### config.mk
export PLATFORM = asap7
export DESIGN_NAME = mem_dma
export DESIGN_NICKNAME = d
export VERILOG_FILES = /design/src/rtl/mem_dma.sv
export SDC_FILE = /design/constraint.sdc
export NUM_CORES = 1
export LEC_CHECK = 0
export ABC_AREA = 1
export ABC_CLOCK_PERIOD_IN_PS = 580
export BUFFER_PORTS_ARGS = -buffer_cell BUFx4_ASAP7_75t_R
export CORE_MARGIN = 2.5
export CORE_UTILIZATION = 50
export CORNER = BC
export DETAILED_ROUTE_END_ITERATION = 7
export GPL_TIMING_DRIVEN = 0
export PLACE_DENSITY = 0.87
export SLEW_MARGIN = 20
export SYNTH_ARGS = -nofsm -noshare
export SYNTH_HDL_FRONTEND = slang
export SYNTH_SLANG_ARGS = --single-unit
### constraint.sdc
# times in ps, capacitances in fF
create_clock -name clk -period 580 [get_ports clk]
set_input_delay 29 -clock clk [delete_from_list [all_inputs] [get_ports clk]]
set_output_delay 29 -clock clk [all_outputs]
set_load 2 [all_outputs]
### src/rtl/mem_dma.sv
// Block-copy bus initiator: reads one word from src, writes it to dst, repeats
// for len elements while enforcing the system memory map.
module mem_dma #(
    parameter int LEN_W  = 16,
    parameter int STRIDE = 4
) (
    input  logic             clk,
    input  logic             rst_n,
    input  logic             start,
    input  logic [31:0]      src,
    input  logic [31:0]      dst,
    input  logic [LEN_W-1:0] len,
    input  logic             abort,
    output logic [31:0]      mem_addr,
    output logic             mem_wen,
    output logic [31:0]      mem_wdata,
    input  logic [31:0]      mem_rdata,
    output logic             busy,
    output logic             done,
    output logic             err,
    output logic [LEN_W-1:0] remaining
);

    typedef enum logic [2:0] {
        S_IDLE,
        S_READ,
        S_WRITE,
        S_DONE,
        S_ERR
    } state_e;

    localparam logic [31:0] STEP = 32'(STRIDE);

    state_e           state_q, state_d;
    logic [31:0]      src_q, src_d;
    logic [31:0]      dst_q, dst_d;
    logic [31:0]      buf_q, buf_d;
    logic [LEN_W-1:0] rem_q, rem_d;
    logic             err_q, err_d;

    // RAM, ROM and IO windows are contiguous from 0 up to the top of IO.
    function automatic logic is_mapped(input logic [31:0] addr);
        return addr <= 32'h0008_03FF;
    endfunction

    function automatic logic is_rom(input logic [31:0] addr);
        return (addr >= 32'h0004_0000) && (addr <= 32'h0007_FFFF);
    endfunction

    // NOTE: every output and next-state variable gets a default before the case
    // so no path leaves one unassigned, which would otherwise infer a latch.
    always_comb begin
        state_d   = state_q;
        src_d     = src_q;
        dst_d     = dst_q;
        buf_d     = buf_q;
        rem_d     = rem_q;
        err_d     = err_q;
        mem_addr  = 32'h0;
        mem_wen   = 1'b0;
        mem_wdata = 32'h0;
        busy      = 1'b0;
        done      = 1'b0;

        unique case (state_q)
            S_IDLE: begin
                if (start) begin
                    src_d   = src;
                    dst_d   = dst;
                    rem_d   = len;
                    err_d   = 1'b0;
                    state_d = (len == '0) ? S_DONE : S_READ;
                end
            end
            S_READ: begin
                busy     = 1'b1;
                mem_addr = src_q;
                if (!is_mapped(src_q)) begin
                    state_d = S_ERR;
                end else begin
                    buf_d   = mem_rdata;
                    src_d   = src_q + STEP;
                    state_d = abort ? S_IDLE : S_WRITE;
                end
            end
            S_WRITE: begin
                busy      = 1'b1;
                mem_addr  = dst_q;
                mem_wdata = buf_q;
                if (!is_mapped(dst_q) || is_rom(dst_q)) begin
                    state_d = S_ERR;
                end else begin
                    mem_wen = 1'b1;
                    dst_d   = dst_q + STEP;
                    rem_d   = rem_q - LEN_W'(1);
                    if (abort)                    state_d = S_IDLE;
                    else if (rem_q == LEN_W'(1))  state_d = S_DONE;
                    else                          state_d = S_READ;
                end
            end
            S_DONE: begin
                done    = 1'b1;
                state_d = S_IDLE;
            end
            S_ERR: begin
                err_d   = 1'b1;
                state_d = S_IDLE;
            end
            default: state_d = S_IDLE;
        endcase
    end

    // mem_wen is decoded from state_q, so the async reset drops it at once and
    // no partial write can land on the following edge.
    // NOTE: state registers use non-blocking assignments so every flop samples
    // the pre-edge value of its neighbours, matching the hardware.
    always_ff @(posedge clk or negedge rst_n) begin
        if (!rst_n) begin
            state_q <= S_IDLE;
            src_q   <= 32'h0;
            dst_q   <= 32'h0;
            buf_q   <= 32'h0;
            rem_q   <= '0;
            err_q   <= 1'b0;
        end else begin
            state_q <= state_d;
            src_q   <= src_d;
            dst_q   <= dst_d;
            buf_q   <= buf_d;
            rem_q   <= rem_d;
            err_q   <= err_d;
        end
    end

    assign err       = err_q;
    assign remaining = rem_q;

endmodule
==> results of run 1 <==
## flip-flops by register name, indices dropped and copies added, names as in the netlist
name       cells
buf_q         32
dst_q         32
err            1
remaining     16
src_q         32
state_q        3
## per-layer routing
metal  GRT usage  share of wire
M3         0.207           0.49
M7             0              0
M4        0.0449           0.14
M6             0              0
M2         0.203           0.31
M5        0.0364          0.060
## path summary, 6_finish.rpt
| kind | startpoint | end | slack, ps | cells after the start |
|---|---|---|---|---|
| setup / recovery | state_q[0]$_DFFE_PN0P_ | mem_addr[27] | 246 | 7 |
| hold / removal | src[18] | src_q[18]$_DFFE_PN0P_ | 2 | 4 |
| setup reg to reg | state_q[0]$_DFFE_PN0P_ | src_q[18]$_DFFE_PN0P_ | 345 | 9 |
| hold reg to reg | src_q[4]$_DFFE_PN0P_ | src_q[4]$_DFFE_PN0P_ | 39 | 1 |
| max in group asynchronous | rst_n | remaining[5]$_DFFE_PN0P_ | 462 | 7 |
| min in group asynchronous | rst_n | src_q[23]$_DFFE_PN0P_ | 8 | 5 |
## per-stage QoR
stage	setup slack, ps	hold WS [ps]	cells
2_1_floorplan	360	12.1	1042
3_3_place_gp	320	39.2	1353
3_5_place_dp	317	39.4	1353
4_1_cts	252	0.724	1533
5_1_grt	238	0.396	1539
6_report	246	2.46	1539
## final cells by class
class	count	area share
buffer	56	0.0295
clock buffer	22	0.0243
clock inverter	10	0.00541
inverter	80	0.0217
multi-input combinational	674	0.406
sequential	116	0.268
tap	112	0.0199
tie	116	0.0309
timing repair buffer	353	0.195
## logic make-up (layout without fill, tap and decap cells)
family / after synthesis / in the layout / synth area share
compound gates: 235 / 235 / 0.210
simple gates: 422 / 422 / 0.327
flops: 116 / 116 / 0.369
xor+xnor: 17 / 17 / 0.0229
buf+inv: 136 / 521 / 0.0707
other cells: 1 / 116 / 0.000367
## cells in the final DEF, fill, tap and decap left out, types with 7 or more instances in the layout
cell	netlist	routed
DFFASRHQNx1	116	116
NAND2x1	109	109
BUFx4	0	200
BUFx10	0	16
AND3x1	22	22
AO32x1	9	9
AND2x2	62	62
OAI21x1	53	53
OR4x1	11	11
NAND3x1	12	12
BUFx2	33	188
BUFx3	16	16
NOR2x1	181	181
AOI21x1	45	45
INVx1	77	77
OA21x2	11	11
NOR3x1	7	7
AO21x1	96	96
OAI22x1	13	13
XOR2x2	16	16
TIEHIx1	1	116
## report_power, final
part	switching, W	internal, W	total (W)	leakage [nW]
sequential	0.000138	0.000426	0.000564	13.0
clock	0.000144	0.000199	0.000343	4.39
combinational	0.000595	0.000492	0.00109	72.7
## worst min-delay path, delay by kind of cell
kind / cells / cell delay (ps)
AND/OR/NAND/NOR: 2 / 23
buffers and inverters: 1 / 15
AO/OA/AOI/OAI: 1 / 8
==> summary.txt, run 1 <==
Detailed routing
  – Routed WL per cell: about 2.3 microns
  – M2 wire length: ~1.1 mm
  – DR iter-0 viols: between 200 and 250
  – TritonRoute pass-1 iters: 4
  – M3 wire length: ~1.7 mm
  – Drt drc: 0
  – Via count: 10,400
  – WL M4: a little over 500 microns
  – Via/cell ratio: 6.77
  – Post-route ant nets: 0
  – Routed wire length: approximately 3.5 mm

Place
  – Hpwl dp: 2.65 mm
  – Global placer's final weighted congestion: 0.579
  – Post-DP Area: about 150 sq um
  – # port buffers: 199

Cells and area
  – P&R area growth vs syn: 37.9%
  – Proportion of layout cells with a drive suffix above 1: 0.383
  – Area of the multi-input gates: 66.7 sq um
  – Fillcell total: between 1,000 and 1,500
  – Final Cell Area: 164 sq um
  – Nets: 1,530
  – Final Core Density: 0.706
  – ANT cells: 0
  – Storage element area: about 44 sq um

Setup path
  – Worst endpoint data arrival time: approximately 310 ps
  – CP required: about 550 ps
  – Critical-path maximum fanout: 10
  – CP bufs+invs: 5
  – CP delay by family, top: buffers and inverters
  – Critical-path cell list: INVx1 > NAND2x2 > BUFx2 > BUFx2 > BUFx3 > OAI22x1 > BUFx4
  – Most common cell on crit path: BUFx2
  – Critical path class: flop to output pin
  – Critical Path Slowest Stage Cell: DFFASRHQNx1
  – Critical Path Max Stage Delay: 53 ps
  – CP Capture Type: output pin
  – Worst Setup Start Kind: flop

Synthesis
  – Avg Synthesized Cell Area: 0.129 sq um
  – FFs w/ async S/R, synth: 1.00
  – Commonest cells in the netlist: NOR2x1 (181), DFFASRHQNx1 (116), NAND2x1 (109), AO21x1 (96), INVx1 (77)
  – FF+latch count, synth: approximately 120
  – Most frequent cell after synthesis: NOR2x1
  – Top post-synthesis cells by area: DFFASRHQNx1 (37%), NOR2x1 (13%), NAND2x1 (8.0%)
  – Synth warn: 1
  – Synth Flop Type: DFFASRHQNx1
  – Yosys top cell area share: 0.369
  – Dominant cell type by area after synthesis: DFFASRHQNx1
  – Post-synthesis cell area: between 100 and 150 sq um
  – Register area share after synthesis: 0.369
  – Post-synthesis cell type count: 36
  – Synth Instances: around 900

Timing
  – Final Hold Viols: 0
  – Setup TNS: 0 ps
  – Period minus WS final: between 300 and 400 ps
  – Final setup violation count: 0
  – Slew Limit Fails: 0
  – Setup Skew: ~4.7 ps
  – Worst slew pin tran: 86.0 ps
  – Rel. slew slack: 0.731
  – RSZ-0062 raised after global routing: false
  – Max Fclk: 2990 MHz
  – Final Cycle Share: 0.576

Floorplanning
  – Die X-Extent: between 20 and 25 microns
  – Die ar.: approximately 420 sq um
  – I/O Pins: 200
  – Rows: 56
  – Starting Density: 0.512
  – Die height: about 20 microns
  – Core box area: about 230 sq um

Global routing
  – First-pass GRT wire length: between 5 and 6 mm
  – Vias in the first global route: a little under 10,000
  – Total global-route track usage: 0.101
  – Overflow after GRT: 0
  – Pin count of the biggest net entering global routing: 117

Power and ir drop
  – Pwr Density: 12,100 nW/um^2
  – Total power: 0.00199 W
  – Leak pwr: roughly 90 nW
  – Peak VDD IR: around 4600 uV

CTS
  – CTS Sinks: roughly 120
  – Root Driver: BUFx4
  – Clock network latency to the later pin of the worst-skew pair: approximately 63 ps
  – Num CTS Buffers: 17
  – Clk buf depth: 2
  – Post-CTS setup buffers: 0
  – H-tree depth: 4
  – CTS tree: built
  – CTS-repair resized insts: 0
  – Hold buffers post-CTS: about 150
  – Reg clk slew, reported paths: ~12 ps

Run
  – MaxCap Viol Count: 0

Status
  – Status: complete, no violations

Min path
  – HP Class: input pin to flop
No activity file was read; power rests on OpenSTA's default activity.
==> run 2, diff against run 1 <==
- ABC_CLOCK_PERIOD_IN_PS: 580 -> 270
- PLACE_DENSITY: 0.87 -> 0.9
- clock period: 580 -> 270 ps (I/O delays scaled with it)
==> run 2 against run 1 <==
Effect of this change:
- sequential cell count unchanged
- global-route usage up 0.86 points
- sequential power up 110%
- register-to-register slack worse by 330 ps
- clock skew down 0.52 ps
- first-iteration DRC count up 20%
- via count up 7.8%
- worst hold slack better by 0.89 ps
==> summary.txt, run 2 (synthesis gave the netlist of run 1 again) <==
Detailed routing
  – Routed WL per cell: about 2.3 microns
  – Via/cell ratio: 6.71
  – Routed wire length: approximately 3.9 mm
  – M2 wire length: 1.13 mm
  – DR iter-0 viols: roughly 270
  – WL M4: between 500 and 600 microns
  – Drt drc: 0
  – TritonRoute pass-1 iters: 4
  – Post-route ant nets: 0
  – M3 wire length: a little under 2 mm
  – Via count: between 10,000 and 15,000

Timing
  – Max Fclk: roughly 3700 MHz
  – Rel. slew slack: 0.745
  – Post-route setup slack: between 1.5 and 2 ps
  – Setup TNS: 0 ps
  – Final Hold Viols: 0
  – Final Cycle Share: 0.994
  – Final setup violation count: 0
  – Slew Limit Fails: 0
  – Worst slew pin tran: between 80 and 90 ps
  – Setup Skew: around 4.2 ps
  – Period minus WS final: 268 ps

Global routing
  – Pin count of the biggest net entering global routing: approximately 120
  – First-pass GRT wire length: about 5.8 mm
  – Vias in the first global route: 10,500
  – Overflow after GRT: 0
  – Total global-route track usage: 0.109

Power and ir drop
  – Pwr Density: between 20,000 and 30,000 nW/um^2
  – Total power: between 0.004 and 0.005 W
  – Leak pwr: around 100 nW
  – Peak VDD IR: a little over 10,000 uV

Cells and area
  – Highest-count cells in the layout ignoring fill and taps: BUFx2 (299), BUFx4 (200), NOR2x1 (181)
  – Nets: about 1,700
  – Storage element area: between 40 and 50 sq um
  – Proportion of layout cells with a drive suffix above 1: 0.439
  – P&R area growth vs syn: 47.5%
  – Final Core Density: 0.755
  – Area of the multi-input gates: roughly 67 sq um
  – Most common cell after layout, fill and taps aside: BUFx2
  – Biggest regs: buf_q x32, dst_q x32, src_q x32
  – Fillcell total: 994
  – ANT cells: 0

Setup path
  – Worst Setup Start Kind: flop
  – CP required: about 260 ps
  – Critical-path maximum fanout: 19
  – Critical path class: flop to output pin
  – CP Capture Type: output pin
  – Worst endpoint data arrival time: roughly 250 ps
  – R2r setup slk: roughly 14 ps

Place
  – Worst slack at placement: around 23 ps
  – # port buffers: between 150 and 200
  – Global placer's final weighted congestion: a little under 0.6
  – Hpwl dp: about 2.7 mm

CTS
  – CTS Sinks: roughly 120
  – H-tree depth: 4
  – Root Driver: BUFx4
  – Num CTS Buffers: 17
  – Clk buf depth: 2
  – CTS tree: built
  – Reg clk slew, reported paths: 12 ps
  – Clock network latency to the later pin of the worst-skew pair: between 60 and 70 ps

Floorplanning
  – Rows: 56
  – I/O Pins: 200
  – Core box area: between 200 and 250 sq um
  – Die ar.: about 420 sq um
  – Die height: 20.4 microns
  – Starting Density: 0.512
  – Die X-Extent: between 20 and 25 microns

Run
  – MaxCap Viol Count: 0

Status
  – Status: complete, no violations

Min path
  – HP Class: input pin to asynchronous set/reset pin
## run 2: cell count changes in the layout (fill, tap and decap cells not counted), moves of 2 or more
| cell | delta |
|---|---|
| BUFx2 | +111 |
| INVx1 | -2 |
| BUFx6f | +5 |
| BUFx4f | +2 |
| INVx2 | +2 |
| BUFx3 | +14 |
| INVx5 | +2 |
## run 2: per-stage QoR
| step | cell area (sq um) | std cells | hold WS [ps] |
|---|---|---|---|
| 2_1_floorplan | 124 | 1042 | -3.40 |
| 3_3_place_gp | 148 | 1353 | 33.4 |
| 3_5_place_dp | 148 | 1353 | 33.8 |
| 4_1_cts | 174 | 1663 | 1.83 |
| 5_1_grt | 176 | 1675 | 1.57 |
| 6_report | 176 | 1675 | 3.36 |
## run 2: path summary, 6_finish.rpt
check	start	end	depth (start not counted)
setup / recovery	state_q[1]$_DFFE_PN0P_	busy	7
hold / removal	rst_n	src_q[23]$_DFFE_PN0P_	5
setup reg to reg	state_q[1]$_DFFE_PN0P_	buf_q[23]$_DFFE_PN0P_	10
hold reg to reg	src_q[4]$_DFFE_PN0P_	src_q[4]$_DFFE_PN0P_	1
max in group asynchronous	rst_n	buf_q[4]$_DFFE_PN0P_	5
min in group clk	dst[16]	dst_q[16]$_DFFE_PN0P_	5
## run 2: worst max-delay path, stage by stage (launching register included)
cell and delay, ps:
DFFASRHQNx1 48, BUFx3 19, AND2x4 16, NAND2x2 14, BUFx6f 19, BUFx10 19, NAND2x1 20, BUFx4 22
## run 2: metal layers
metal  share of wire  track usage  up-vias
M4              0.14       0.0440      161
M1                 -            -     4134
M6                 0            0        0
M3              0.51        0.237      992
M2              0.29        0.213     5953
M7                 0            0        -
M5             0.053       0.0368        0
## run 2: power by group
group          switching, W  total, W  internal [W]
Combinational       0.00134   0.00252       0.00118
Clock              0.000323  0.000756      0.000433
Sequential         0.000295   0.00121      0.000914
## run 2: final cells by class
type                       count  area share
multi-input combinational    674       0.380
sequential                   116       0.250
timing repair buffer         495       0.242
buffer                        50      0.0294
tie                          116      0.0289
clock buffer                  20      0.0222
inverter                      80      0.0205
tap                          112      0.0186
clock inverter                12     0.00755
## run 2: timing repair
item / CTS / global route
setup buffers: 5 / 10
hold buffers: 276 / 3
setup endpoints to repair: 56 / 60
gates cloned: 0 / 0
gates resized for setup: 20 / 10
hold endpoints to repair: 137 / 34
pin swaps: 1 / 4
==> run 3, diff against run 2 <==
- GPL_TIMING_DRIVEN: 0 -> default
==> run 3 against run 2 <==
Effect of this change:
- sequential power barely moved
- register-to-register slack improved by 5 ps
- die area did not move
- critical path depth fell by 1
- combinational power fell by 4%
- power fell by 2.8%
- largest cell class unchanged
- worst setup slack improved by 3.2 ps
- critical path type unchanged
- largest power group unchanged
==> summary.txt, run 3 (synthesis gave the netlist of run 1 again) <==
Place
  – Placed cell count: between 1,000 and 1,500
  – Global placer's final weighted congestion: about 0.59
  – # port buffers: about 200
  – Hpwl dp: between 2 and 2.5 mm

CTS
  – Root Driver: BUFx4
  – Num CTS Buffers: 17
  – CTS Sinks: ~120
  – CTS tree: built
  – H-tree depth: 4
  – Clk buf depth: 2
  – Clock network latency to the later pin of the worst-skew pair: between 60 and 70 ps
  – Reg clk slew, reported paths: 14 ps

Floorplanning
  – Die ar.: around 420 sq um
  – Die X-Extent: just over 20 microns
  – Die height: 20.4 microns
  – Starting Density: 0.512
  – I/O Pins: 200
  – Rows: 56
  – Core box area: 233 sq um

Cells and area
  – P&R area growth vs syn: 46.0%
  – Nets: between 1,500 and 2,000
  – Highest-count cells in the layout ignoring fill and taps: BUFx2 (296), BUFx4 (200), NOR2x1 (176)
  – Fillcell total: ~930
  – Most common cell after layout, fill and taps aside: BUFx2
  – Biggest regs: buf_q x32, dst_q x32, src_q x32
  – ANT cells: 0
  – Fin cells: roughly 1,700
  – Proportion of layout cells with a drive suffix above 1: 0.434

Setup path
  – Critical path class: flop to output pin
  – Reg-to-reg startpoint: dst_q[25]$_DFFE_PN0P_
  – Worst endpoint data arrival time: 252 ps
  – Worst Setup Start Kind: flop
  – RR Endpoint: remaining[15]$_DFFE_PN0P_
  – R2r setup slk: roughly 19 ps
  – CP Capture Type: output pin
  – Critical-path maximum fanout: 34
  – R2R cell count: 9
  – CP required: around 260 ps

Min path
  – Hold Path Depth: 5
  – Hold EP: buf_q[22]$_DFFE_PN0P_
  – Hold path startpoint: mem_rdata[22]
  – HP Class: input pin to flop

Detailed routing
  – DR iter-0 viols: 274
  – Via count: approximately 11,000
  – TritonRoute pass-1 iters: 4
  – Routed WL per cell: about 2.2 microns
  – Post-route ant nets: 0
  – Routed wire length: between 3 and 4 mm
  – Via/cell ratio: between 6 and 7
  – Drt drc: 0

Global routing
  – First-pass GRT wire length: 5.50 mm
  – Total global-route track usage: 0.104
  – Pin count of the biggest net entering global routing: 69
  – Vias in the first global route: just over 10,000
  – Overflow after GRT: 0

Timing
  – Slew Limit Fails: 0
  – Setup Skew: around 10 ps
  – Hold slack: about 0.55 ps
  – Final setup violation count: 0
  – Rel. slew slack: 0.396
  – Final Cycle Share: 0.982
  – Period minus WS final: ~270 ps
  – Worst slew pin tran: about 190 ps
  – Max Fclk: between 3000 and 4000 MHz
  – Final Hold Viols: 0

Status
  – Status: complete, no violations

Power and ir drop
  – Leak pwr: 96.9 nW
  – Peak VDD IR: 9990 uV
  – Pwr Density: approximately 25,000 nW/um^2

Run
  – MaxCap Viol Count: 0
==> run 3: changes by cell type in the layout (fill, tap and decap cells not counted), moves of 2 or more <==
cell	delta
INVx2	-2
BUFx4f	-4
BUFx3	-16
BUFx12f	-2
BUFx2	-3
NOR2x2	+5
NOR2x1	-5
BUFx12	-2
==> run 3: critical path, cell delays in order, from the launching register on <==
cell and delay (ps):
DFFASRHQNx1 48, INVx1 15, AND3x2 27, INVx3 11, BUFx16f 19, OAI22x1 20
BUFx4 24
==> run 3: area by class of cell <==
class | instances | area (sq um) | area share
clock inverter | 14 | 2.04 | 0.0117
clock buffer | 18 | 3.44 | 0.0198
timing repair buffer | 521 | 45.3 | 0.261
sequential | 116 | 44.0 | 0.253
inverter | 80 | 3.60 | 0.0207
multi-input combinational | 674 | 67.2 | 0.386
tie | 116 | 5.07 | 0.0292
tap | 112 | 3.27 | 0.0188
==> run 3: how the worst max path moves through the flow <==
stage	from	endpoint	slack, ps	cells past startpoint
6_report	state_q[1]$_DFFE_PN0P_	mem_addr[22]	5	6
5_1_grt	state_q[1]$_DFFE_PN0P_	mem_addr[22]	-0.9	6
4_1_cts	state_q[1]$_DFFE_PN0P_	mem_addr[12]	0.2	6
3_5_place_dp	src_q[13]$_DFFE_PN0P_	src_q[9]$_DFFE_PN0P_	42	8
3_3_place_gp	src_q[13]$_DFFE_PN0P_	src_q[9]$_DFFE_PN0P_	44	8
2_1_floorplan	state_q[0]$_DFFE_PN0P_	src_q[17]$_DFFE_PN0P_	63	9
==> run 3: repair_timing <==
action                                  in CTS  in global routing
hold buffers                               272                 23
hold endpoints to repair                   162                 23
endpoints found under the setup margin      40                 43
gates cloned                                 0                  1
gates resized for setup                     13                 12
pin swaps                                    0                  1
setup buffers                                2                  0
==> run 3: layer usage <==
| metal | global-route usage | vias up | wire length [microns] |
|---|---|---|---|
| M6 | 0 | 0 | 0 |
| M5 | 0.0403 | 0 | 225 |
| M4 | 0.0473 | 167 | 522 |
| M3 | 0.226 | 930 | 1920 |
| M7 | 0 | - | 0 |
| M1 | - | 4085 | - |
| M2 | 0.193 | 5808 | 1020 |
==> run 3: power breakdown <==
group | internal (W) | switching, W
registers | 0.000914 | 0.000304
clock network | 0.000396 | 0.000340
logic | 0.00111 | 0.00130
==> run 3: metrics by stage <==
| stage | power [W] | setup WS [ps] | area (sq um) | TNS (ps) | utilization |
|---|---|---|---|---|---|
| 6_report | 0.00436 | 4.78 | 174 | 0 | 0.748 |
| 5_1_grt | 0.00449 | -0.881 | 174 | -0.881 | 0.748 |
| 4_1_cts | 0.00430 | 0.193 | 172 | 0 | 0.737 |
| 3_5_place_dp | 0.00342 | 41.6 | 146 | 0 | 0.626 |
| 3_3_place_gp | 0.00339 | 44.3 | 146 | 0 | 0.626 |
| 2_1_floorplan | 0.00296 | 62.7 | 124 | 0 | - |
